$ cat config.mk
export PLATFORM = asap7
export DESIGN_NAME = bus16_capture_arbiter
export DESIGN_NICKNAME = d
export VERILOG_FILES = /design/src/rtl/bus16_capture_arbiter.sv
export SDC_FILE = /design/constraint.sdc
export NUM_CORES = 1
export LEC_CHECK = 0
export BUFFER_PORTS_ARGS = -buffer_cell BUFx2_ASAP7_75t_R
export CELL_PAD_IN_SITES_DETAIL_PLACEMENT = 0
export CELL_PAD_IN_SITES_GLOBAL_PLACEMENT = 1
export CORE_ASPECT_RATIO = 0.6
export CORE_MARGIN = 1
export CORE_UTILIZATION = 47
export CORNER = BC
export CTS_BUF_LIST = BUFx4_ASAP7_75t_R BUFx8_ASAP7_75t_R
export CTS_CLUSTER_SIZE = 30
export DETAILED_ROUTE_END_ITERATION = 16
export GPL_ROUTABILITY_DRIVEN = 0
export PLACE_DENSITY_LB_ADDON = 0.3
export SLEW_MARGIN = 20
export SYNTH_ARGS = -nofsm -noshare
export SYNTH_HDL_FRONTEND = slang
export SYNTH_SLANG_ARGS = --single-unit
$ cat constraint.sdc
# times in ps, capacitances in fF
create_clock -name clk -period 270 [get_ports clk]
set_input_delay 13.5 -clock clk [delete_from_list [all_inputs] [get_ports clk]]
set_output_delay 13.5 -clock clk [all_outputs]
set_load 1 [all_outputs]
$ cat src/rtl/bus16_capture_arbiter.sv
// Execute-stage result-bus receiver: round-robin grant of 8 tristate drivers, settle, sample, queue.
// Push lands TURN+1 edges after the grant edge; a grant is only issued when a FIFO slot is guaranteed.

// Generic show-ahead FIFO; push and pop on the same edge keep count steady.
// Pop when empty is ignored; push when full is dropped unless a pop frees the slot.
module sync_fifo #(
  parameter int W     = 16,
  parameter int DEPTH = 4,
  parameter int CW    = 4
) (
  input  logic          clk,
  input  logic          rst_n,
  input  logic          push,
  input  logic [W-1:0]  din,
  input  logic          pop,
  output logic [W-1:0]  dout,
  output logic [CW-1:0] count,
  output logic          empty,
  output logic          full
);
  localparam int AW = (DEPTH > 1) ? $clog2(DEPTH) : 1;

  logic [W-1:0]  mem [DEPTH];
  logic [AW-1:0] wr_ptr, rd_ptr;
  logic [CW-1:0] count_q;
  logic          pop_ok, push_ok;

  assign empty   = (count_q == '0);
  assign full    = (count_q == CW'(DEPTH));
  assign pop_ok  = pop & ~empty;
  assign push_ok = push & (~full | pop_ok);
  assign dout    = mem[rd_ptr];
  assign count   = count_q;

  always_ff @(posedge clk) begin
    if (push_ok) mem[wr_ptr] <= din;
  end

  // DEPTH is a power of two, so natural pointer overflow is the modulo wrap
  always_ff @(posedge clk or negedge rst_n) begin
    if (!rst_n) begin
      wr_ptr  <= '0;
      rd_ptr  <= '0;
      count_q <= '0;
    end else begin
      if (push_ok) wr_ptr <= wr_ptr + AW'(1);
      if (pop_ok)  rd_ptr <= rd_ptr + AW'(1);
      case ({push_ok, pop_ok})
        2'b10:   count_q <= count_q + CW'(1);
        2'b01:   count_q <= count_q - CW'(1);
        default: count_q <= count_q;
      endcase
    end
  end
endmodule

module bus16_capture_arbiter #(
  parameter int DEPTH = 4,
  parameter int TURN  = 1
) (
  input  logic        clk,
  input  logic        rst_n,
  input  logic [7:0]  req,
  output logic [2:0]  drv_sel,
  output logic        drv_en,
  output logic [7:0]  grant,
  output logic [7:0]  ack,
  input  logic [15:0] bus_in,
  input  logic        pop,
  output logic [15:0] dout,
  output logic        empty,
  output logic        full,
  output logic [3:0]  count
);
  typedef enum logic [1:0] {IDLE, SETTLE, CAPTURE} state_t;

  localparam logic [1:0] TLOAD = (TURN > 0) ? 2'(TURN - 1) : 2'd0;

  state_t     state_q, state_d;
  logic [2:0] sel_q, sel_d;
  logic [2:0] ptr_q, ptr_d;
  logic [1:0] timer_q, timer_d;
  logic       push;

  logic       win_vld;
  logic [2:0] win_idx;
  logic [2:0] cand;
  logic       fifo_pop;
  logic [3:0] occ_after;
  logic       room;

  // Search ptr+1 .. ptr+7, then ptr itself, so the last winner ranks lowest
  always_comb begin
    win_vld = 1'b0;
    win_idx = ptr_q;
    cand    = ptr_q;
    for (int k = 1; k <= 8; k++) begin
      cand = ptr_q + 3'(k);
      if (!win_vld && req[cand]) begin
        win_vld = 1'b1;
        win_idx = cand;
      end
    end
  end

  // Room is judged on occupancy after this edge's pop, since no push can land in IDLE
  assign fifo_pop  = pop & ~empty;
  assign occ_after = count - {3'b000, fifo_pop};
  assign room      = (occ_after < 4'(DEPTH));

  always_comb begin
    state_d = state_q;
    sel_d   = sel_q;
    ptr_d   = ptr_q;
    timer_d = timer_q;
    push    = 1'b0;
    case (state_q)
      IDLE: begin
        if (win_vld && room) begin
          sel_d   = win_idx;
          ptr_d   = win_idx;
          timer_d = TLOAD;
          state_d = (TURN == 0) ? CAPTURE : SETTLE;
        end
      end
      SETTLE: begin
        if (timer_q == 2'd0) state_d = CAPTURE;
        else                 timer_d = timer_q - 2'd1;
      end
      CAPTURE: begin
        push    = 1'b1;
        state_d = IDLE;
      end
      default: state_d = IDLE;
    endcase
  end

  always_ff @(posedge clk or negedge rst_n) begin
    if (!rst_n) begin
      state_q <= IDLE;
      sel_q   <= 3'd0;
      ptr_q   <= 3'd7;
      timer_q <= 2'd0;
    end else begin
      state_q <= state_d;
      sel_q   <= sel_d;
      ptr_q   <= ptr_d;
      timer_q <= timer_d;
    end
  end

  // Everything driven from registered state, so reset kills drv_en without waiting for an edge
  assign drv_sel = sel_q;
  assign drv_en  = (state_q != IDLE);
  assign grant   = drv_en ? (8'b1 << sel_q) : 8'h00;
  assign ack     = (state_q == CAPTURE) ? (8'b1 << sel_q) : 8'h00;

  sync_fifo #(.W(16), .DEPTH(DEPTH), .CW(4)) u_fifo (
    .clk   (clk),
    .rst_n (rst_n),
    .push  (push),
    .din   (bus_in),
    .pop   (pop),
    .dout  (dout),
    .count (count),
    .empty (empty),
    .full  (full)
  );
endmodule

$ cat asap7_excerpts/config.mk
# Some lines of asap7/config.mk
# The design's config.mk overrides what is set with ?=.
export DONT_USE_CELLS          = *x1p*_ASAP7* *xp*_ASAP7*
export DONT_USE_CELLS          += SDF* ICG*
export PLACE_DENSITY ?= 0.60
export MIN_ROUTING_LAYER       ?= M2
export MIN_CLK_ROUTING_LAYER   ?= M4
export MAX_ROUTING_LAYER       ?= M7
$ cat asap7_excerpts/tech.lef
# Some lines of asap7/lef/asap7_tech_1x_201209.lef
LAYER M1
  TYPE ROUTING ;
  DIRECTION VERTICAL ;
  PITCH 0.036 ;
  WIDTH 0.018 ;
END M1
LAYER M2
  TYPE ROUTING ;
  DIRECTION HORIZONTAL ;
  WIDTH 0.018 ;
  PITCH 0.045 0.036 ;
END M2
LAYER M3
  TYPE ROUTING ;
  DIRECTION VERTICAL ;
  PITCH 0.036 ;
  WIDTH 0.018 ;
END M3
LAYER M4
  TYPE ROUTING ;
  DIRECTION HORIZONTAL ;
  PITCH 0.048 ;
  WIDTH 0.024 ;
END M4
LAYER M5
  TYPE ROUTING ;
  DIRECTION VERTICAL ;
  PITCH 0.048 ;
  WIDTH 0.024 ;
END M5
LAYER M6
  TYPE ROUTING ;
  DIRECTION HORIZONTAL ;
  PITCH 0.064 ;
  WIDTH 0.032 ;
END M6
LAYER M7
  TYPE ROUTING ;
  DIRECTION VERTICAL ;
  PITCH 0.064 ;
  WIDTH 0.032 ;
  TYPE ROUTING ;
  DIRECTION VERTICAL ;
END M7
# Some lines of asap7/lef/asap7sc7p5t_28_R_1x_220121a.lef
SITE asap7sc7p5t
  CLASS CORE ;
  SIZE 0.054 BY 0.270 ;
END asap7sc7p5t
$ cat asap7_excerpts/setRC.tcl
# Some lines of asap7/setRC.tcl
# Resistance in kohm and capacitance in fF, per um of wire. Final timing uses extracted values instead.
set_layer_rc -layer M2 -resistance 4.62311E-02 -capacitance 1.84542E-01
set_layer_rc -layer M3 -resistance 3.63251E-02 -capacitance 1.53955E-01
set_layer_rc -layer M4 -resistance 2.03083E-02 -capacitance 1.89434E-01
set_layer_rc -layer M5 -resistance 1.93005E-02 -capacitance 1.71593E-01
set_layer_rc -layer M6 -resistance 1.18619E-02 -capacitance 1.76146E-01
set_layer_rc -layer M7 -resistance 1.25311E-02 -capacitance 1.47030E-01
set_wire_rc -signal -resistance 3.23151E-02 -capacitance 1.73323E-01
set_wire_rc -clock -resistance 5.13971E-02 -capacitance 1.44549E-01
$ cat asap7_excerpts/cells.lib
/* Parts of the Liberty data used for synthesis and timing (excerpt, values as in the source).
   Cells: for some kinds of gate, the type with the most total area after synthesis of the first
   run. Some cells of the worst setup path after layout of the first run are included. Delay tables
   are given for some arcs of that path, cut to the rows and columns near its slews and loads. Of an
   arc's conditions, only those that set its delay on the path are kept. Units and nominal
   conditions, the same in each file, are given once. Everything else is left out. */
/* asap7/lib/NLDM/asap7sc7p5t_AO_RVT_FF_nldm_211120.lib.gz */
library (asap7sc7p5t_AO_RVT_FF_nldm_211120) {
  delay_model : table_lookup;
  capacitive_load_unit (1,ff);
  leakage_power_unit : "1pW";
  time_unit : "1ps";
  voltage_unit : "1V";
  nom_temperature : 0;
  nom_voltage : 0.77;
  operating_conditions (PVT_0P77V_0C) {
    process : 1;
    temperature : 0;
    voltage : 0.77;
  }
  lu_table_template (delay_template_7x7_x1) {
    variable_1 : input_net_transition;
    variable_2 : total_output_net_capacitance;
  }
  cell (AO21x1_ASAP7_75t_R) {
    area : 0.08748;
    leakage_power () {
      value : 82.0151;
    }
    pin (Y) {
      direction : output;
      function : "(A1 * A2) + (B)";
    }
    pin (A1) {
      direction : input;
      capacitance : 0.620008;
      rise_capacitance : 0.620008;
      fall_capacitance : 0.611597;
    }
    pin (A2) {
      direction : input;
      capacitance : 0.634173;
      rise_capacitance : 0.634173;
      fall_capacitance : 0.634001;
    }
    pin (B) {
      direction : input;
      capacitance : 0.634463;
      rise_capacitance : 0.626818;
      fall_capacitance : 0.634463;
    }
  }
  cell (AO221x2_ASAP7_75t_R) {
    area : 0.16038;
    pin (Y) {
      direction : output;
      function : "(A1 * A2) + (B1 * B2) + (C)";
      timing () {
        related_pin : "C";
        timing_sense : positive_unate;
        timing_type : combinational;
        when : "(A1 * !A2 * B1 * !B2)";
        cell_fall (delay_template_7x7_x1) {
          index_1 ("10, 20");
          index_2 ("2.88, 5.76");
          values ( \
            "29.6882, 34.4328", \
            "31.9456, 36.6931" \
          );
        }
      }
    }
    pin (A1) {
      direction : input;
      capacitance : 0.523944;
      rise_capacitance : 0.516695;
      fall_capacitance : 0.523944;
    }
    pin (A2) {
      direction : input;
      capacitance : 0.489429;
      rise_capacitance : 0.487333;
      fall_capacitance : 0.489429;
    }
    pin (B1) {
      direction : input;
      capacitance : 0.570629;
      rise_capacitance : 0.570541;
      fall_capacitance : 0.570629;
    }
    pin (B2) {
      direction : input;
      capacitance : 0.537131;
      rise_capacitance : 0.537131;
      fall_capacitance : 0.532441;
    }
    pin (C) {
      direction : input;
      capacitance : 0.533998;
      rise_capacitance : 0.526702;
      fall_capacitance : 0.533998;
    }
  }
}
/* asap7/lib/NLDM/asap7sc7p5t_INVBUF_RVT_FF_nldm_220122.lib.gz */
library (asap7sc7p5t_INVBUF_RVT_FF_nldm_211120) {
  lu_table_template (delay_template_7x7_x1) {
    variable_1 : input_net_transition;
    variable_2 : total_output_net_capacitance;
  }
  cell (BUFx6f_ASAP7_75t_R) {
    area : 0.1458;
    pin (Y) {
      direction : output;
      function : "A";
      timing () {
        related_pin : "A";
        timing_sense : positive_unate;
        timing_type : combinational;
        cell_fall (delay_template_7x7_x1) {
          index_1 ("5, 10, 20, 40");
          index_2 ("2.88, 5.76, 11.52");
          values ( \
            "11.6621, 13.293, 16.0337", \
            "13.3651, 14.9841, 17.745", \
            "16.4406, 18.0847, 20.795", \
            "20.8547, 22.59, 25.426" \
          );
        }
      }
    }
    pin (A) {
      direction : input;
      capacitance : 1.33316;
      rise_capacitance : 1.33316;
      fall_capacitance : 1.32962;
    }
  }
}
/* asap7/lib/NLDM/asap7sc7p5t_OA_RVT_FF_nldm_211120.lib.gz */
library (asap7sc7p5t_OA_RVT_FF_nldm_211120) {
  cell (OA21x2_ASAP7_75t_R) {
    area : 0.10206;
    leakage_power () {
      value : 118.393;
    }
    pin (Y) {
      direction : output;
      function : "(A1 * B) + (A2 * B)";
    }
    pin (A1) {
      direction : input;
      capacitance : 0.618357;
      rise_capacitance : 0.61012;
      fall_capacitance : 0.618357;
    }
    pin (A2) {
      direction : input;
      capacitance : 0.64849;
      rise_capacitance : 0.64849;
      fall_capacitance : 0.648421;
    }
    pin (B) {
      direction : input;
      capacitance : 0.636321;
      rise_capacitance : 0.636321;
      fall_capacitance : 0.629252;
    }
  }
}
/* asap7/lib/NLDM/asap7sc7p5t_SIMPLE_RVT_FF_nldm_211120.lib.gz */
library (asap7sc7p5t_SIMPLE_RVT_FF_nldm_250407) {
  lu_table_template (delay_template_7x7) {
    variable_1 : input_net_transition;
    variable_2 : total_output_net_capacitance;
  }
  cell (AND3x4_ASAP7_75t_R) {
    area : 0.20412;
    pin (Y) {
      direction : output;
      function : "(A * B * C)";
      timing () {
        related_pin : "B";
        timing_sense : positive_unate;
        timing_type : combinational;
        cell_fall (delay_template_7x7) {
          index_1 ("5, 10, 20");
          index_2 ("2.88, 5.76");
          values ( \
            "18.6587, 21.1492", \
            "20.3206, 22.814", \
            "23.7118, 26.1985" \
          );
        }
      }
    }
    pin (A) {
      direction : input;
      capacitance : 1.08526;
      rise_capacitance : 1.08323;
      fall_capacitance : 1.08526;
    }
    pin (B) {
      direction : input;
      capacitance : 1.04071;
      rise_capacitance : 1.04071;
      fall_capacitance : 1.00843;
    }
    pin (C) {
      direction : input;
      capacitance : 1.07619;
      rise_capacitance : 1.07619;
      fall_capacitance : 1.0428;
    }
  }
  cell (NAND2x1_ASAP7_75t_R) {
    area : 0.08748;
    cell_leakage_power : 73.0228;
    leakage_power () {
      value : 73.0228;
    }
    pin (Y) {
      direction : output;
      function : "(!A) + (!B)";
    }
    pin (A) {
      direction : input;
      capacitance : 1.07898;
      rise_capacitance : 1.07898;
      fall_capacitance : 1.04531;
    }
    pin (B) {
      direction : input;
      capacitance : 1.08055;
      rise_capacitance : 1.07894;
      fall_capacitance : 1.08055;
    }
  }
  cell (OR3x2_ASAP7_75t_R) {
    area : 0.10206;
    pin (Y) {
      direction : output;
      function : "(A) + (B) + (C)";
      timing () {
        related_pin : "A";
        timing_sense : positive_unate;
        timing_type : combinational;
        cell_fall (delay_template_7x7) {
          index_1 ("5, 10, 20");
          index_2 ("1.44, 2.88");
          values ( \
            "22.7368, 25.6574", \
            "23.9562, 26.8677", \
            "26.8068, 29.7121" \
          );
        }
      }
    }
    pin (A) {
      direction : input;
      capacitance : 0.654571;
      rise_capacitance : 0.654571;
      fall_capacitance : 0.653536;
    }
    pin (B) {
      direction : input;
      capacitance : 0.613134;
      rise_capacitance : 0.601292;
      fall_capacitance : 0.613134;
    }
    pin (C) {
      direction : input;
      capacitance : 0.643408;
      rise_capacitance : 0.630368;
      fall_capacitance : 0.643408;
    }
  }
  cell (XNOR2x2_ASAP7_75t_R) {
    area : 0.16038;
    pin (Y) {
      direction : output;
      function : "(A * B) + (!A * !B)";
      timing () {
        related_pin : "B";
        timing_sense : negative_unate;
        timing_type : combinational;
        when : "!A";
        cell_fall (delay_template_7x7) {
          index_1 ("10, 20, 40");
          index_2 ("1.44, 2.88");
          values ( \
            "25.7601, 28.3497", \
            "27.6704, 30.2613", \
            "30.3133, 32.8804" \
          );
        }
      }
    }
    pin (A) {
      direction : input;
      capacitance : 1.08224;
      rise_capacitance : 1.07583;
      fall_capacitance : 1.08224;
    }
    pin (B) {
      direction : input;
      capacitance : 1.01434;
      rise_capacitance : 1.01434;
      fall_capacitance : 0.918217;
    }
  }
}
/* asap7/lib/NLDM/asap7sc7p5t_SEQ_RVT_FF_nldm_220123.lib */
library (asap7sc7p5t_SEQ_RVT_FF_nldm_220123) {
  lu_table_template (delay_template_7x7) {
    variable_1 : input_net_transition;
    variable_2 : total_output_net_capacitance;
  }
  cell (DFFASRHQNx1_ASAP7_75t_R) {
    area : 0.37908;
    pin (QN) {
      direction : output;
      function : "IQN";
      timing () {
        related_pin : "CLK";
        timing_sense : non_unate;
        timing_type : rising_edge;
        cell_fall (delay_template_7x7) {
          index_1 ("10, 20");
          index_2 ("0.72, 1.44, 2.88");
          values ( \
            "38.0546, 41.9779, 48.2945", \
            "40.8568, 44.7739, 51.0991" \
          );
        }
      }
    }
    pin (CLK) {
      direction : input;
      capacitance : 0.503152;
      rise_capacitance : 0.503152;
      fall_capacitance : 0.502958;
    }
    pin (D) {
      direction : input;
      capacitance : 0.623429;
      rise_capacitance : 0.623429;
      fall_capacitance : 0.620511;
    }
    pin (RESETN) {
      direction : input;
      capacitance : 0.802909;
      rise_capacitance : 0.802909;
      fall_capacitance : 0.800303;
    }
    pin (SETN) {
      direction : input;
      capacitance : 1.16446;
      rise_capacitance : 1.16211;
      fall_capacitance : 1.16446;
    }
    ff (IQN,IQNN) {
      clear : "!SETN";
      clocked_on : "CLK";
      next_state : "!D";
      preset : "!RESETN";
    }
  }
  cell (DFFHQNx1_ASAP7_75t_R) {
    area : 0.2916;
    leakage_power () {
      value : 150.698;
    }
    pin (QN) {
      direction : output;
      function : "IQN";
    }
    pin (CLK) {
      direction : input;
      capacitance : 0.52201;
      rise_capacitance : 0.517449;
      fall_capacitance : 0.52201;
    }
    pin (D) {
      direction : input;
      capacitance : 0.62135;
      rise_capacitance : 0.62135;
      fall_capacitance : 0.619256;
    }
    ff (IQN,IQNN) {
      clocked_on : "CLK";
      next_state : "!D";
    }
  }
}
Word-level counts from Yosys, hierarchy flattened
Memory sizes are Yosys's and may differ from the RTL's.
Index checks and enable logic that the tools add are counted.
{"block": "word_totals", "reg_bits": 18, "mem_bits_rw": 64, "inputBits": 27, "mem_count": 1}
{"block": "op_classes", "add_sub_neg": 13, "n_lt_le_gt_ge": 9, "eq_ne": 8, "shifts": 1, "mux": 44, "bitwise_logic": 5, "n_reduce_logical": 24}
{"name": "u_fifo.mem", "words": 4, "word_bits": 16, "rd": 1, "rd_ports_with_merged_regs": 0, "write_ports": 1, "line": "23", "rtl": "logic [W-1:0] mem [DEPTH];"}
{"cell": "3-bit by 4-bit < comparator with 1-bit output (second input constant)", "n": 8}
{"cell": "1-bit binary-select mux with 3-bit select", "n": 8}
{"cell": "3-bit 2-to-1 mux", "n": 8}
{"cell": "1-bit 2-to-1 mux", "n": 19}
{"cell": "8-bit 2-to-1 mux", "n": 2}
{"cell": "3-bit adder (second input constant)", "n": 4}
{"cell": "1-bit logical AND", "n": 8}
{"cell": "2-bit 2-to-1 mux", "n": 4}
{"cell": "2-bit case mux with 2 select lines", "n": 2}
{"cell": "4-bit case mux with 2 select lines", "n": 1}
{"cell": "1-bit by 3-bit left shift with 8-bit output (first input constant)", "n": 1}
{"cell": "1-bit zero test", "n": 7}
{"cell": "3-bit by 2-bit adder with 3-bit output (second input constant)", "n": 2}
{"cell": "2-bit inequality test (second input constant)", "n": 3}
{"cell": "2-bit nonzero test", "n": 3}
{"cell": "2-bit by 1-bit adder with 2-bit output (second input constant)", "n": 2}
{"cell": "4-bit by 1-bit adder with 4-bit output (second input constant)", "n": 1}
{"cell": "2-bit by 1-bit equality test with 1-bit output (second input constant)", "n": 2}
{"cell": "2-bit equality test (second input constant)", "n": 2}
{"cell": "4-bit by 3-bit equality test with 1-bit output (second input constant)", "n": 1}
{"cell": "2-bit zero test", "n": 2}
{"cell": "4-bit zero test", "n": 1}
{"cell": "4-bit by 3-bit < comparator with 1-bit output (second input constant)", "n": 1}
{"cell": "2-bit AND reduction", "n": 2}
{"cell": "other kinds (8)", "n": 10}

Longest topological paths before layout
Gate-level depths: netlist of the first run.
{"block": "depth", "depth_word": 28, "mapped_depth": 11}

Hierarchy
Synthesis of the first run repeated with hierarchy kept, for this count alone.
{"block": "hier_totals", "cells_unflattened": 570, "hier_area_um2": 73.367}
{"mod": "sync_fifo", "n_inst": 1, "cells_each": 375, "area_per_inst_um2": 50.009, "seq_area_each_um2": 21.695}
{"mod": "bus16_capture_arbiter", "n_inst": 1, "cells_each": 195, "area_per_inst_um2": 23.357, "seq_area_each_um2": 3.791}

Least setup slack after synthesis of the first run
No wires, ideal clock.
{"block": "synth_timing", "path_kind": "register to register", "start": "reg ptr_q[0]", "end": "reg ptr_q[2]", "setup_ps": 15.3, "arrival_ps": 245.1, "required_time_ps": 254.7, "slack_ps": 9.5, "stages_incl_launch_ff": 11, "n_path_buf": 2, "period_less_slack_ps": 260.5, "path_cell_list": "DFFASRHQNx1 -> BUFx12f -> NAND2x2 -> XNOR2x2 -> OR3x2 -> AND4x2 -> AND3x2 -> AO21x1 -> BUFx6f -> AO221x2 -> OAI21x1"}
{"block": "synth_between", "elab_chain_cells": 27, "word_cells_on_any_way": 55, "cone_classes": "7 x add/sub; 32 x mux; 16 x reduce/logical"}
{"item": "start, declared", "line": "81", "rtl": "logic [2:0] ptr_q, ptr_d;"}
{"item": "start signal, assigned", "line": "147", "rtl": "ptr_q <= ptr_d;"}
{"item": "3-bit by 1-bit adder with 3-bit output", "line": "98", "rtl": "cand = ptr_q + 3'(k);"}
{"item": "1-bit binary-select mux with 3-bit select", "line": "99", "rtl": "if (!win_vld && req[cand]) begin"}
{"item": "1-bit 2-to-1 mux (not written as such)", "line": "99"}
{"item": "1-bit 2-to-1 mux", "line": "99"}
{"item": "1-bit zero test", "line": "99"}
{"item": "1-bit logical AND", "line": "99"}
{"item": "1-bit 2-to-1 mux", "line": "99"}
{"item": "1-bit zero test", "line": "99"}
{"item": "(+11 left out)"}
{"item": "1-bit zero test", "line": "99"}
{"item": "1-bit logical AND", "line": "99"}
{"item": "1-bit 2-to-1 mux", "line": "99"}
{"item": "1-bit zero test", "line": "99"}
{"item": "1-bit logical AND", "line": "99"}
{"item": "1-bit 2-to-1 mux", "line": "99"}
{"item": "1-bit logical AND", "line": "119", "rtl": "if (win_vld && room) begin"}
{"item": "2-bit AND reduction (no source line)"}
Parallel ways exist; a longest one is shown, timed or not. The select of a mux whose other input is x is not followed.
A chain may end at the register's enable or synchronous reset.

Final worst setup path of the first run
{"block": "layout_timing", "start": "reg ptr_q[0]", "end": "reg sel_q[2], in the netlist drv_sel[2]"}
{"block": "layout_between", "elab_chain_cells": 27, "word_cells_on_any_way": 55, "cone_classes": "7 x add/sub; 32 x mux; 16 x reduce/logical"}
{"item": "3-bit by 1-bit adder with 3-bit output", "line": "98"}
{"item": "1-bit binary-select mux with 3-bit select", "line": "99"}
{"item": "1-bit 2-to-1 mux (not written as such)", "line": "99"}
{"item": "1-bit 2-to-1 mux", "line": "99"}
{"item": "1-bit zero test", "line": "99"}
{"item": "1-bit logical AND", "line": "99"}
{"item": "1-bit 2-to-1 mux", "line": "99"}
{"item": "1-bit zero test", "line": "99"}
{"item": "(+11 left out)"}
{"item": "1-bit zero test", "line": "99"}
{"item": "1-bit logical AND", "line": "99"}
{"item": "1-bit 2-to-1 mux", "line": "99"}
{"item": "1-bit zero test", "line": "99"}
{"item": "1-bit logical AND", "line": "99"}
{"item": "1-bit 2-to-1 mux", "line": "99"}
{"item": "1-bit logical AND", "line": "119"}
{"item": "2-bit AND reduction (no source line)"}
{"item": "end signal, assigned", "line": "146", "rtl": "sel_q <= sel_d;"}
{"item": "end, declared", "line": "80", "rtl": "logic [2:0] sel_q, sel_d;"}
Parallel ways exist; a longest one is shown, timed or not. The select of a mux whose other input is x is not followed.

The excerpt's cells in the synthesized netlist of the first run
{"lib_cell": "DFFHQNx1", "n": 64, "total_area_um2": 18.662}
{"lib_cell": "NAND2x1", "n": 89, "total_area_um2": 7.786}
{"lib_cell": "DFFASRHQNx1", "n": 18, "total_area_um2": 6.823}
{"lib_cell": "OA21x2", "n": 55, "total_area_um2": 5.613}
{"lib_cell": "AO21x1", "n": 57, "total_area_um2": 4.986}
{"lib_cell": "XNOR2x2", "n": 10, "total_area_um2": 1.604}
{"lib_cell": "BUFx6f", "n": 4, "total_area_um2": 0.583}
{"lib_cell": "OR3x2", "n": 2, "total_area_um2": 0.204}
{"lib_cell": "AO221x2", "n": 1, "total_area_um2": 0.160}
{"lib_cell": "other types (31)", "n": 250, "total_area_um2": 22.176}
{"lib_cell": "all cells", "n": 550, "total_area_um2": 68.599}

Slew, load and delay along the final worst setup path of the first run
Loads are pin plus wire capacitance. Wire resistance can move a delay away from a plain table lookup.
{"block": "layout_launch", "path_kind": "register to register", "launch_clk_at_ps": 47.0}
{"lib_cell": "DFFASRHQNx1", "arc": "CLK to QN", "edge_in_out": "rise to fall", "wire_delay_in_ps": 0.0, "input_slew_ps": 18.4, "fanout": 2, "load_cap_fF": 2.31, "arc_delay_ps": 48.0, "t_out_ps": 95.0}
{"lib_cell": "BUFx3", "arc": "A to Y", "edge_in_out": "fall to fall", "wire_delay_in_ps": 0.2, "input_slew_ps": 24.3, "fanout": 2, "load_cap_fF": 3.59, "arc_delay_ps": 19.9, "t_out_ps": 115.2}
{"lib_cell": "BUFx6f", "arc": "A to Y", "edge_in_out": "fall to fall", "wire_delay_in_ps": 0.6, "input_slew_ps": 10.4, "fanout": 6, "load_cap_fF": 6.02, "arc_delay_ps": 15.0, "t_out_ps": 130.8}
{"lib_cell": "NAND2x2", "arc": "A to Y", "edge_in_out": "fall to rise", "wire_delay_in_ps": 0.2, "input_slew_ps": 8.9, "fanout": 3, "load_cap_fF": 3.42, "arc_delay_ps": 11.7, "t_out_ps": 142.8}
{"lib_cell": "XNOR2x2", "arc": "B to Y", "edge_in_out": "rise to fall", "wire_delay_in_ps": 0.2, "input_slew_ps": 17.0, "fanout": 2, "load_cap_fF": 1.45, "arc_delay_ps": 27.1, "t_out_ps": 170.0}
{"lib_cell": "OR3x2", "arc": "A to Y", "edge_in_out": "fall to fall", "wire_delay_in_ps": 0.1, "input_slew_ps": 8.8, "fanout": 4, "load_cap_fF": 2.63, "arc_delay_ps": 26.0, "t_out_ps": 196.1}
{"lib_cell": "AND4x2", "arc": "A to Y", "edge_in_out": "fall to fall", "wire_delay_in_ps": 0.2, "input_slew_ps": 13.4, "fanout": 4, "load_cap_fF": 3.56, "arc_delay_ps": 17.6, "t_out_ps": 213.9}
{"lib_cell": "AND3x4", "arc": "B to Y", "edge_in_out": "fall to fall", "wire_delay_in_ps": 0.5, "input_slew_ps": 12.5, "fanout": 4, "load_cap_fF": 3.95, "arc_delay_ps": 21.9, "t_out_ps": 236.3}
{"lib_cell": "AO21x2", "arc": "A2 to Y", "edge_in_out": "fall to fall", "wire_delay_in_ps": 0.5, "input_slew_ps": 10.6, "fanout": 7, "load_cap_fF": 5.19, "arc_delay_ps": 23.8, "t_out_ps": 260.6}
{"lib_cell": "AO221x2", "arc": "C to Y", "edge_in_out": "fall to fall", "wire_delay_in_ps": 0.3, "input_slew_ps": 18.1, "fanout": 2, "load_cap_fF": 3.01, "arc_delay_ps": 31.6, "t_out_ps": 292.4}
{"lib_cell": "OAI21x1", "arc": "B to Y", "edge_in_out": "fall to rise", "wire_delay_in_ps": 0.3, "input_slew_ps": 14.7, "fanout": 1, "load_cap_fF": 0.79, "arc_delay_ps": 6.7, "t_out_ps": 299.5}
{"block": "layout_capture", "arrival_ps": 299.6, "required_time_ps": 303.1, "slack_ps": 3.5}

==> results of run 1 <==
[worst register-to-register path, stage delays in order, from the launching register on]
cell	delay, ps
DFFASRHQNx1	48
BUFx3	20
BUFx6f	16
NAND2x2	12
XNOR2x2	27
OR3x2	26
AND4x2	18
AND3x4	22
AO21x2	24
AO221x2	32
OAI21x1	7
[timing repair]
action,4_1_cts,5_1_grt
hold buffers,36,0
setup buffers,0,10
resized for setup,1,7
endpoints found under the hold margin,84,0
gates cloned,0,2
endpoints found under the setup margin,1,4
pin swaps,0,8
[how the worst min path moves through the flow]
stage	to	slack (ps)	cells after the start
detailed placement	drv_sel[0]	22	1
floorplan	ptr_q[0]	-12	0
CTS	u_fifo.mem[0][9]	4	4
global route	u_fifo.mem[0][9]	4	4
global placement	drv_sel[0]	22	1
finish	u_fifo.mem[0][4]	5	4
[synth_stat cells, drive strengths merged]
cell type	count
AND2	13
AND3	17
AND4	11
AO21	60
AO211	1
AO22	1
AO221	3
AOI21	1
AOI211	1
AOI22	6
BUF	32
DFFASRHQN	18
DFFHQN	64
FA	2
INV	57
NAND2	90
NAND3	1
NOR2	43
OA21	55
OA211	30
OA33	1
OAI21	12
OR2	5
OR3	13
TIEHI	1
XNOR2	12
[kinds of logic after synthesis]
family	count (synthesis)	share of synthesized area, %
flops	82	37.2
compound gates	171	26.1
simple gates	193	25.4
fa+ha+maj	2	0.595
buf+inv	89	7.84
xor+xnor	12	2.85
other cells	1	0.0638
[layer usage]
| layer | vias up | share of wire, % | track usage (%) |
|---|---|---|---|
| M3 | 239 | 44 | 13.9 |
| M7 | - | 0 | 0 |
| M4 | 49 | 8.8 | 2.55 |
| M5 | 0 | 2.9 | 2.00 |
| M2 | 2747 | 44 | 20.1 |
| M6 | 0 | 0 | 0 |
| M1 | 2069 | - | - |
[power by group through the flow]
stage                     clock network, mW  logic, mW  registers [mW]
after floorplan                           0       1.76            1.02
after global placement                    0       2.03            1.04
after detailed placement                  0       2.04            1.04
after CTS                             0.286       2.06            1.02
after global routing                  0.299       2.23            1.04
final                                 0.283       2.13            1.02
[registers in the layout, indices dropped and copies added, names as in the netlist]
signal	count
drv_sel	3
ptr_q	3
state_q	2
timer_q	2
u_fifo.count	4
u_fifo.mem	64
u_fifo.rd_ptr	2
u_fifo.wr_ptr	2
[area by class of cell]
type	count	area [sq um]	area share (%)
clock buffers	11	1.27	1.57
clock inverters	4	0.335	0.414
inverters	57	2.55	3.15
multi-input cells	378	37.8	46.7
flip-flops and latches	82	25.5	31.5
well taps	68	1.98	2.45
tie cells	18	0.787	0.972
repair buffers	134	10.8	13.3
[metrics by stage]
stage / TNS, ps / area (sq um) / total power, mW / util [%]
after detailed placement: 0 / 75.4 / 3.08 / 52.8
final: 0 / 81.0 / 3.44 / 56.7
after global placement: 0 / 75.4 / 3.06 / 52.8
after global routing: -11.1 / 81.0 / 3.57 / 56.7
after floorplan: 0 / 69.3 / 2.78 / -
after CTS: 0 / 79.6 / 3.37 / 55.8
==> impl_metrics.csv, run 1 <==
group,metric,value,unit
yosys,yosys_warnings,1,
power,combinational_power_share,62.0,%
yosys,synthDominantAreaCellType,"DFFHQNx1",
floorplanning,fp.dieW,17.6,um
power,power_density,42500,mW/mm^2
worst_setup_path,path_depth,10,
power,seq_power_share,29.8,%
route,vias_per_cell,6.79,
final_layout,fillCellCount,747,
final_layout,post_route_cells_drive_above_1_share,40.6,%
grt,grt_pass1_wl,2080,um
final_layout,num_antenna_cells,0,
worst_setup_path,worst_setup_path_end_kind,"flop",
route,ant_nets,0,
run_status,status,"complete, no violations",
floorplanning,std_cell_rows,34,
route,totalWireLength,1300,um
sta,max-slew-margin-rel,66.1,%
worst_setup_path,critical_path_required,303,ps
worst_setup_path,crit_arrival,300,ps
worst_setup_path,path_cells,"BUFx3 > BUFx6f > NAND2x2 > XNOR2x2 > OR3x2 > AND4x2 > AND3x4 > AO21x2 > AO221x2 > OAI21x1",
route,routed-via-count,5104,
yosys,synth_area_per_cell,0.125,sq um
grt,global_route.usage.total,7.86,%
final_layout,mostFrequentLayoutCells,"BUFx2, NAND2x1, DFFHQNx1",
yosys,number_of_register_bits_inferred_by_synthesis,82,
floorplanning,initial_utilization,48.0,%
clock_tree,clk_transition_reported_paths,20,ps
grt,number_of_global_route_vias_before_repair,4568,
power,power.share.clock,8.2,%
clock_tree,clock_latency,47,ps
floorplanning,dieArea,200,sq um
worst_setup_path,worstSetupStartpointType,"flop",
place,port_buffers,68,
min_path,holdCritPathClass,"input pin to flop",
yosys,ys_types,40,
route,wirelength_m2,573,um
worst_setup_path,endpoint,"drv_sel[2]",
worst_setup_path,crit_fanout,7,
job,drv_cap,0,
place,post-place-ws,2.93,ps
final_layout,mostFrequentLayoutCell,"BUFx2",
sta,finClkSkew,2.62,ps
place,numPlacedInstances,689,
yosys,seq_area_frac_synth,37.2,%
sta,final_number_of_hold_violating_endpoints,0,
sta,min_period,266,ps
worst_setup_path,slowest_stage,"DFFASRHQNx1",
sta,final.setup.worst_slack,3.52,ps
power,internal-power,2.12,mW
worst_setup_path,r2r.worst_path.cells,10,
yosys,mappedNetlistArea,68.6,sq um
sta,setup-violations-final,0,
worst_setup_path,timing_worst_setup_path_type,"flop to flop",
clock_tree,clock-sinks,82,
min_path,holdCritStartpoint,"bus_in[4]",
route,dr_wl_m3,573,um
worst_setup_path,max_stage_delay,48,ps
clock_tree,tritoncts_clock_tree,"built",
yosys,yosysTopAreaCellShare,27.2,%
route,wire_per_inst,1.73,um
final_layout,final_cells,752,
worst_setup_path,regToRegSetupSlack,4,ps
route,drt_iter0_drc,82,
sta,hold_slack,4.73,ps
route,number_of_remaining_drc_errors,0,
clock_tree,cts_max_path_buffers,2,
yosys,synthTopCellsByArea,"DFFHQNx1, NAND2x1, DFFASRHQNx1",
worst_setup_path,timing.critical_path.buf_inv,2,
floorplanning,pin_count,69,
worst_setup_path,critical_path.startpoint,"ptr_q[0]",
clock_tree,clock_tree.htree_level_count,3,
grt,maximum_number_of_pins_on_one_net_before_global_route_repair,66,
route,route.m4.wl,115,um
power,power.switching_fraction,38.4,%
worst_setup_path,path_delay_family,"simple AND/OR/NAND/NOR gates",
grt,grt_overflow_total,0,
floorplanning,floorplan.die.height,11.4,um
clock_tree,cts_buffers,9,
route,drt_pre_antenna_iters,4,
power,static-leakage-power,48.6,nW
worst_setup_path,regToRegEndpoint,"drv_sel[2]",
yosys,syn_inst,550,
sta,timing_worst_slew_pin_value,109,ps
power,total_switching_power,1.32,mW
sta,drv_slew,0,
floorplanning,core_area,143,sq um
final_layout,final_nets,709,
clock_tree,cts_root_buf,"BUFx4",
place,detailed_place_hpwl,913,um
sta,finalCritPeriodShare,98.7,%
final_layout,area_delta_synth_final,18.0,%
power,peak_supply_drop,10300,uV
worst_setup_path,critical_path.reg2reg.startpoint,"ptr_q[0]",
sta,max_clock_freq,3.75,GHz
(Power assumes the default switching activity.)
==> inputs of run 2 (changes only) <==
--- a/config.mk
+++ b/config.mk
@@ -17,6 +17,7 @@
 export DETAILED_ROUTE_END_ITERATION = 16
 export GPL_ROUTABILITY_DRIVEN = 0
 export PLACE_DENSITY_LB_ADDON = 0.3
+export REMOVE_ABC_BUFFERS = 1
 export SLEW_MARGIN = 20
 export SYNTH_ARGS = -nofsm -noshare
 export SYNTH_HDL_FRONTEND = slang
==> run 2 against run 1 <==
Sequential power is essentially flat; worst hold slack got worse by 1.6 ps; final cell count is 0.53% lower; first-iteration DRC count up 43%; total power up 0.41%; final area is 0.40% higher; clock power grew 1%; flip-flop and latch count is the same; combinational power is essentially flat; clock-buffer cell count decreased by 1; setup slack worse by 2.5 ps; critical path type unchanged.
==> impl_metrics.csv, run 2 (synthesized netlist as in run 1, its figures left out) <==
group,metric,value,unit
run_status,status,"complete, no violations",
power,power_density,42500,mW/mm^2
grt,number_of_global_route_vias_before_repair,4562,
route,drt_iter0_drc,117,
sta,max-slew-margin-rel,53.6,%
clock_tree,clk_transition_reported_paths,24,ps
route,routed-via-count,5152,
clock_tree,clock_tree.htree_level_count,3,
sta,setup-violations-final,0,
power,power.switching_fraction,39.3,%
route,totalWireLength,1360,um
worst_setup_path,max_stage_delay,55,ps
power,peak_supply_drop,15800,uV
route,vias_per_cell,6.89,
floorplanning,fp.dieW,17.6,um
sta,min_period,269,ps
worst_setup_path,worstSetupStartpointType,"flop",
place,post-place-ws,2.26,ps
sta,max_clock_freq,3.72,GHz
floorplanning,initial_utilization,48.0,%
floorplanning,std_cell_rows,34,
sta,final.setup.worst_slack,1.03,ps
worst_setup_path,cp_common_cell,"XNOR2x2",
final_layout,num_antenna_cells,0,
grt,global_route.usage.total,8.31,%
sta,drv_slew,0,
final_layout,post_route_cells_drive_above_1_share,41.5,%
power,seq_power_share,29.6,%
clock_tree,tritoncts_clock_tree,"built",
route,ant_nets,0,
final_layout,final_core_util,56.9,%
place,port_buffers,68,
floorplanning,pin_count,69,
job,drv_cap,0,
final_layout,largest_reg_flops,64,
min_path,holdCritPathClass,"input pin to flop",
clock_tree,clock-sinks,82,
power,internal-power,2.10,mW
floorplanning,dieArea,200,sq um
grt,grt_pass1_wl,2160,um
power,p_total,3.45,mW
final_layout,area_delta_synth_final,18.5,%
floorplanning,core_area,143,sq um
worst_setup_path,worst_setup_path_end_kind,"flop",
worst_setup_path,timing.critical_path.buf_inv,2,
worst_setup_path,critical_path_required,305,ps
worst_setup_path,path_delay_family,"compound AO/OA/AOI/OAI gates",
final_layout,mostFrequentLayoutCells,"BUFx2, NAND2x1, DFFHQNx1",
sta,finalCritPeriodShare,99.6,%
power,combinational_power_share,62.1,%
worst_setup_path,path_cells,"BUFx10 > NAND2x2 > XNOR2x2 > OR3x2 > BUFx6f > AO21x1 > XNOR2x2 > AO221x1 > AO22x2 > AO21x2",
worst_setup_path,slowest_stage,"DFFASRHQNx1",
power,total_switching_power,1.36,mW
clock_tree,cts_root_buf,"BUFx4",
final_layout,mostFrequentLayoutCell,"BUFx2",
place,detailed_place_hpwl,936,um
final_layout,final_nets,704,
sta,rsz0062_at_grt,"true",
sta,finClkSkew,3.25,ps
grt,maximum_number_of_pins_on_one_net_before_global_route_repair,66,
power,static-leakage-power,48.9,nW
grt,grt_overflow_total,0,
worst_setup_path,timing_worst_setup_path_type,"flop to flop",
route,wire_per_inst,1.82,um
route,drt_pre_antenna_iters,4,
worst_setup_path,crit_arrival,304,ps
route,number_of_remaining_drc_errors,0,
clock_tree,cts_max_path_buffers,2,
final_layout,fillCellCount,785,
worst_setup_path,crit_fanout,8,
final_layout,top_register,"u_fifo.mem",
floorplanning,floorplan.die.height,11.4,um
power,power.share.clock,8.3,%
clock_tree,clock_latency,48,ps
sta,final_number_of_hold_violating_endpoints,0,
clock_tree,cts_buffers,9,
sta,timing_worst_slew_pin_value,148,ps
==> run 2: area by class of cell <==
type                       count  area [sq um]  share of cell area (%)
clock buffer                  10          1.02                    1.26
clock inverter                 6          1.01                    1.24
inverter                      57          2.55                    3.14
multi-input combinational    378          38.1                    46.9
sequential                    82          25.5                    31.3
tap                           68          1.98                    2.44
tie                           18         0.787                   0.968
timing repair buffer         129          10.3                    12.7
==> run 2: worst paths after layout <==
check                      startpoint                to  slack (ps)  cells after the start
setup / recovery             ptr_q[0]        drv_sel[1]           1                     10
hold / removal              bus_in[7]  u_fifo.mem[3][7]           3                      4
setup reg to reg             ptr_q[0]        drv_sel[1]           1                     10
hold reg to reg            timer_q[1]        timer_q[1]          43                      1
max in group asynchronous       rst_n          ptr_q[1]         228                      4
min in group asynchronous       rst_n   u_fifo.count[3]           3                      4
==> run 2: through the flow <==
step	std cells	cell area, sq um	hold slack, ps	setup TNS, ps
after floorplan	535	66.5	-12.3	-448
after global placement	687	75.2	22.3	0
after detailed placement	687	75.2	22.4	0
after CTS	739	79.9	2.88	0
after global routing	748	81.3	2.25	-33.7
final	748	81.3	3.12	0
==> run 2: repair_timing <==
item / 4_1_cts / 5_1_grt
endpoints found under the hold margin: 84 / 0
pin swaps: 0 / 11
cloned: 0 / 2
hold buffers: 36 / 0
setup endpoints to repair: 2 / 7
setup buffers: 0 / 7
gates resized for setup: 1 / 12
==> run 2: routing by layer <==
metal  GRT usage [%]  wire (um)  vias up
M7                 0          0        -
M6                 0          0        0
M5              1.66         27        0
M4              3.07        156       35
M3              14.1        560      280
M2              22.1        613     2775
M1                 -          -     2062
==> run 2: power groups by stage <==
stage | logic, mW | registers [mW] | clock network [mW]
after floorplan | 1.57 | 1.15 | 0
after global placement | 2.03 | 1.04 | 0
after detailed placement | 2.04 | 1.04 | 0
after CTS | 2.06 | 1.02 | 0.290
after global routing | 2.24 | 1.04 | 0.304
final | 2.14 | 1.02 | 0.287
==> run 2: worst min-delay path: stages <==
cell and delay [ps]:
BUFx2 10, BUFx2 12, BUFx2 15, OA21x2 17
==> inputs of run 3 (changes only) <==
--- a/config.mk
+++ b/config.mk
@@ -16,7 +16,7 @@
 export CTS_CLUSTER_SIZE = 30
 export DETAILED_ROUTE_END_ITERATION = 16
 export GPL_ROUTABILITY_DRIVEN = 0
-export PLACE_DENSITY_LB_ADDON = 0.3
+export PLACE_DENSITY_LB_ADDON = 0.12
 export REMOVE_ABC_BUFFERS = 1
 export SLEW_MARGIN = 20
 export SYNTH_ARGS = -nofsm -noshare
==> run 3 against run 2 <==
Clock-buffer cell count grew 1; worst hold slack gained 2.1 ps; routed wire length shrank 3.3%; clock skew grew 0.93 ps; utilization shrank 0.87 points; final cell count shrank 0.13%; fmax grew 1.3%; non-clock buffer count shrank 1; critical endpoint is now ptr_q[0]; combinational power shrank 3%; register-to-register slack gained 4 ps; first-iteration DRC count shrank 7.7%; flip-flop and latch count is the same.
==> impl_metrics.csv, run 3 (synthesized netlist as in run 1, its figures left out) <==
group,metric,value,unit
run_status,status,"complete, no violations",
route,drt_pre_antenna_iters,4,
grt,grt_pass1_wl,2160,um
power,total_switching_power,1.32,mW
final_layout,ff_latch_area,25.5,sq um
power,peak_supply_drop,11000,uV
worst_setup_path,slowest_stage,"DFFASRHQNx1",
power,combinational_power_share,61.5,%
clock_tree,tritoncts_clock_tree,"built",
clock_tree,clock-sinks,82,
final_layout,mostFrequentLayoutCell,"BUFx2",
final_layout,fillCellCount,781,
worst_setup_path,crit_arrival,301,ps
grt,number_of_global_route_vias_before_repair,4669,
clock_tree,clock_latency,48,ps
worst_setup_path,r2r.worst_path.cells,9,
floorplanning,std_cell_rows,34,
final_layout,multi_input_gate_area,37.7,sq um
final_layout,layout.cell_area.non_filler,80.1,sq um
clock_tree,cts_buffers,9,
final_layout,post_route_cells_drive_above_1_share,40.2,%
sta,hold_slack,5.23,ps
place,detailed_place_hpwl,939,um
worst_setup_path,endpoint,"ptr_q[0]",
grt,maximum_number_of_pins_on_one_net_before_global_route_repair,33,
sta,timing_worst_slew_pin_value,92.4,ps
sta,finalCritPeriodShare,98.3,%
worst_setup_path,timing_worst_setup_path_type,"flop to flop",
worst_setup_path,regToRegEndpoint,"ptr_q[0]",
floorplanning,dieArea,200,sq um
route,totalWireLength,1310,um
worst_setup_path,worstSetupStartpointType,"flop",
sta,max-slew-margin-rel,71.1,%
power,internal-power,2.07,mW
worst_setup_path,worst_setup_path_end_kind,"flop",
sta,final_number_of_hold_violating_endpoints,0,
power,power.switching_fraction,38.9,%
final_layout,final_core_util,56.1,%
final_layout,num_antenna_cells,0,
final_layout,top_register,"u_fifo.mem",
worst_setup_path,critical_path.startpoint,"ptr_q[0]",
worst_setup_path,critical_path.reg2reg.startpoint,"ptr_q[0]",
sta,final.setup.tns,0,ps
power,power.share.clock,8.0,%
grt,grt_overflow_total,0,
power,power_density,42300,mW/mm^2
sta,rsz0062_at_grt,"true",
place,numPlacedInstances,692,
sta,max_clock_freq,3.77,GHz
floorplanning,floorplan.die.height,11.4,um
min_path,holdCritPathClass,"input pin to asynchronous set/reset pin",
clock_tree,cts_root_buf,"BUFx4",
floorplanning,core_area,143,sq um
worst_setup_path,path_depth,9,
final_layout,largest_reg_flops,64,
place,placed_cell_area,75.6,sq um
final_layout,final_cells,747,
power,seq_power_share,30.6,%
clock_tree,cts_max_path_buffers,2,
sta,drv_slew,0,
route,number_of_remaining_drc_errors,0,
route,ant_nets,0,
floorplanning,fp.dieW,17.6,um
clock_tree,clock_tree.htree_level_count,3,
final_layout,area_delta_synth_final,16.7,%
sta,finClkSkew,4.18,ps
final_layout,mostFrequentLayoutCells,"BUFx2, NAND2x1, DFFHQNx1",
floorplanning,pin_count,69,
clock_tree,clk_transition_reported_paths,20,ps
final_layout,final_nets,703,
worst_setup_path,crit_fanout,26,
place,port_buffers,68,
worst_setup_path,timing.critical_path.buf_inv,1,
worst_setup_path,path_cells,"BUFx10 > NAND2x2 > XNOR2x2 > OR3x2 > AND4x2 > AND3x2 > AO221x1 > XNOR2x1 > OA21x2",
route,wire_per_inst,1.76,um
worst_setup_path,regToRegSetupSlack,5,ps
floorplanning,initial_utilization,48.0,%
route,drt_iter0_drc,108,
worst_setup_path,critical_path_required,305,ps
sta,min_period,265,ps
route,vias_per_cell,6.79,
power,static-leakage-power,47.7,nW
worst_setup_path,path_delay_family,"simple AND/OR/NAND/NOR gates",
sta,setup-violations-final,0,
grt,global_route.usage.total,8.23,%
job,drv_cap,0,
route,routed-via-count,5070,
worst_setup_path,max_stage_delay,44,ps
## run 3: how the worst min path moves through the flow
stage,startpoint,endpoint,slack [ps],cells past startpoint
floorplan,rst_n,ptr_q[0],-12,0
global route,bus_in[15],u_fifo.mem[0][15],3,4
global placement,rst_n,u_fifo.count[1],23,1
CTS,bus_in[15],u_fifo.mem[0][15],4,4
detailed placement,rst_n,u_fifo.rd_ptr[1],23,1
finish,rst_n,u_fifo.count[0],5,4
## run 3: layout make-up
| class | instances | area share, % |
|---|---|---|
| multi-input cells | 378 | 47.1 |
| flip-flops and latches | 82 | 31.8 |
| repair buffers | 128 | 12.5 |
| inverters | 57 | 3.19 |
| well taps | 68 | 2.48 |
| clock buffers | 11 | 1.40 |
| tie cells | 18 | 0.983 |
| clock inverters | 5 | 0.492 |
## run 3: timing repair
action,CTS,global route
endpoints found under the hold margin,84,0
setup buffers,0,3
hold buffers,36,0
setup endpoints to repair,0,6
gates resized for setup,0,2
## run 3: through the flow
step                power [mW]  setup WS (ps)
detailed placement        3.10           5.47
global route              3.52          -2.53
global placement          3.08           8.29
floorplan                 2.72          -61.7
finish                    3.38           4.54
CTS                       3.37           2.76
## run 3: metal layers
metal,wire [um],track usage [%],share of wire (%)
M3,563,14.4,43
M2,602,21.2,46
M6,0,0,0
M4,114,3.18,8.7
M5,32,1.60,2.4
M7,0,0,0
## run 3: tightest hold or removal path: cells and delay by family
family,cells,cell delay (ps)
buffers and inverters,4,64
## run 3: power groups by stage
stage | Combinational, mW | Sequential, mW | Clock (mW)
2_1_floorplan | 1.57 | 1.15 | 0
3_3_place_gp | 2.03 | 1.05 | 0
3_5_place_dp | 2.04 | 1.05 | 0
4_1_cts | 2.06 | 1.03 | 0.274
5_1_grt | 2.18 | 1.05 | 0.286
6_report | 2.08 | 1.03 | 0.270
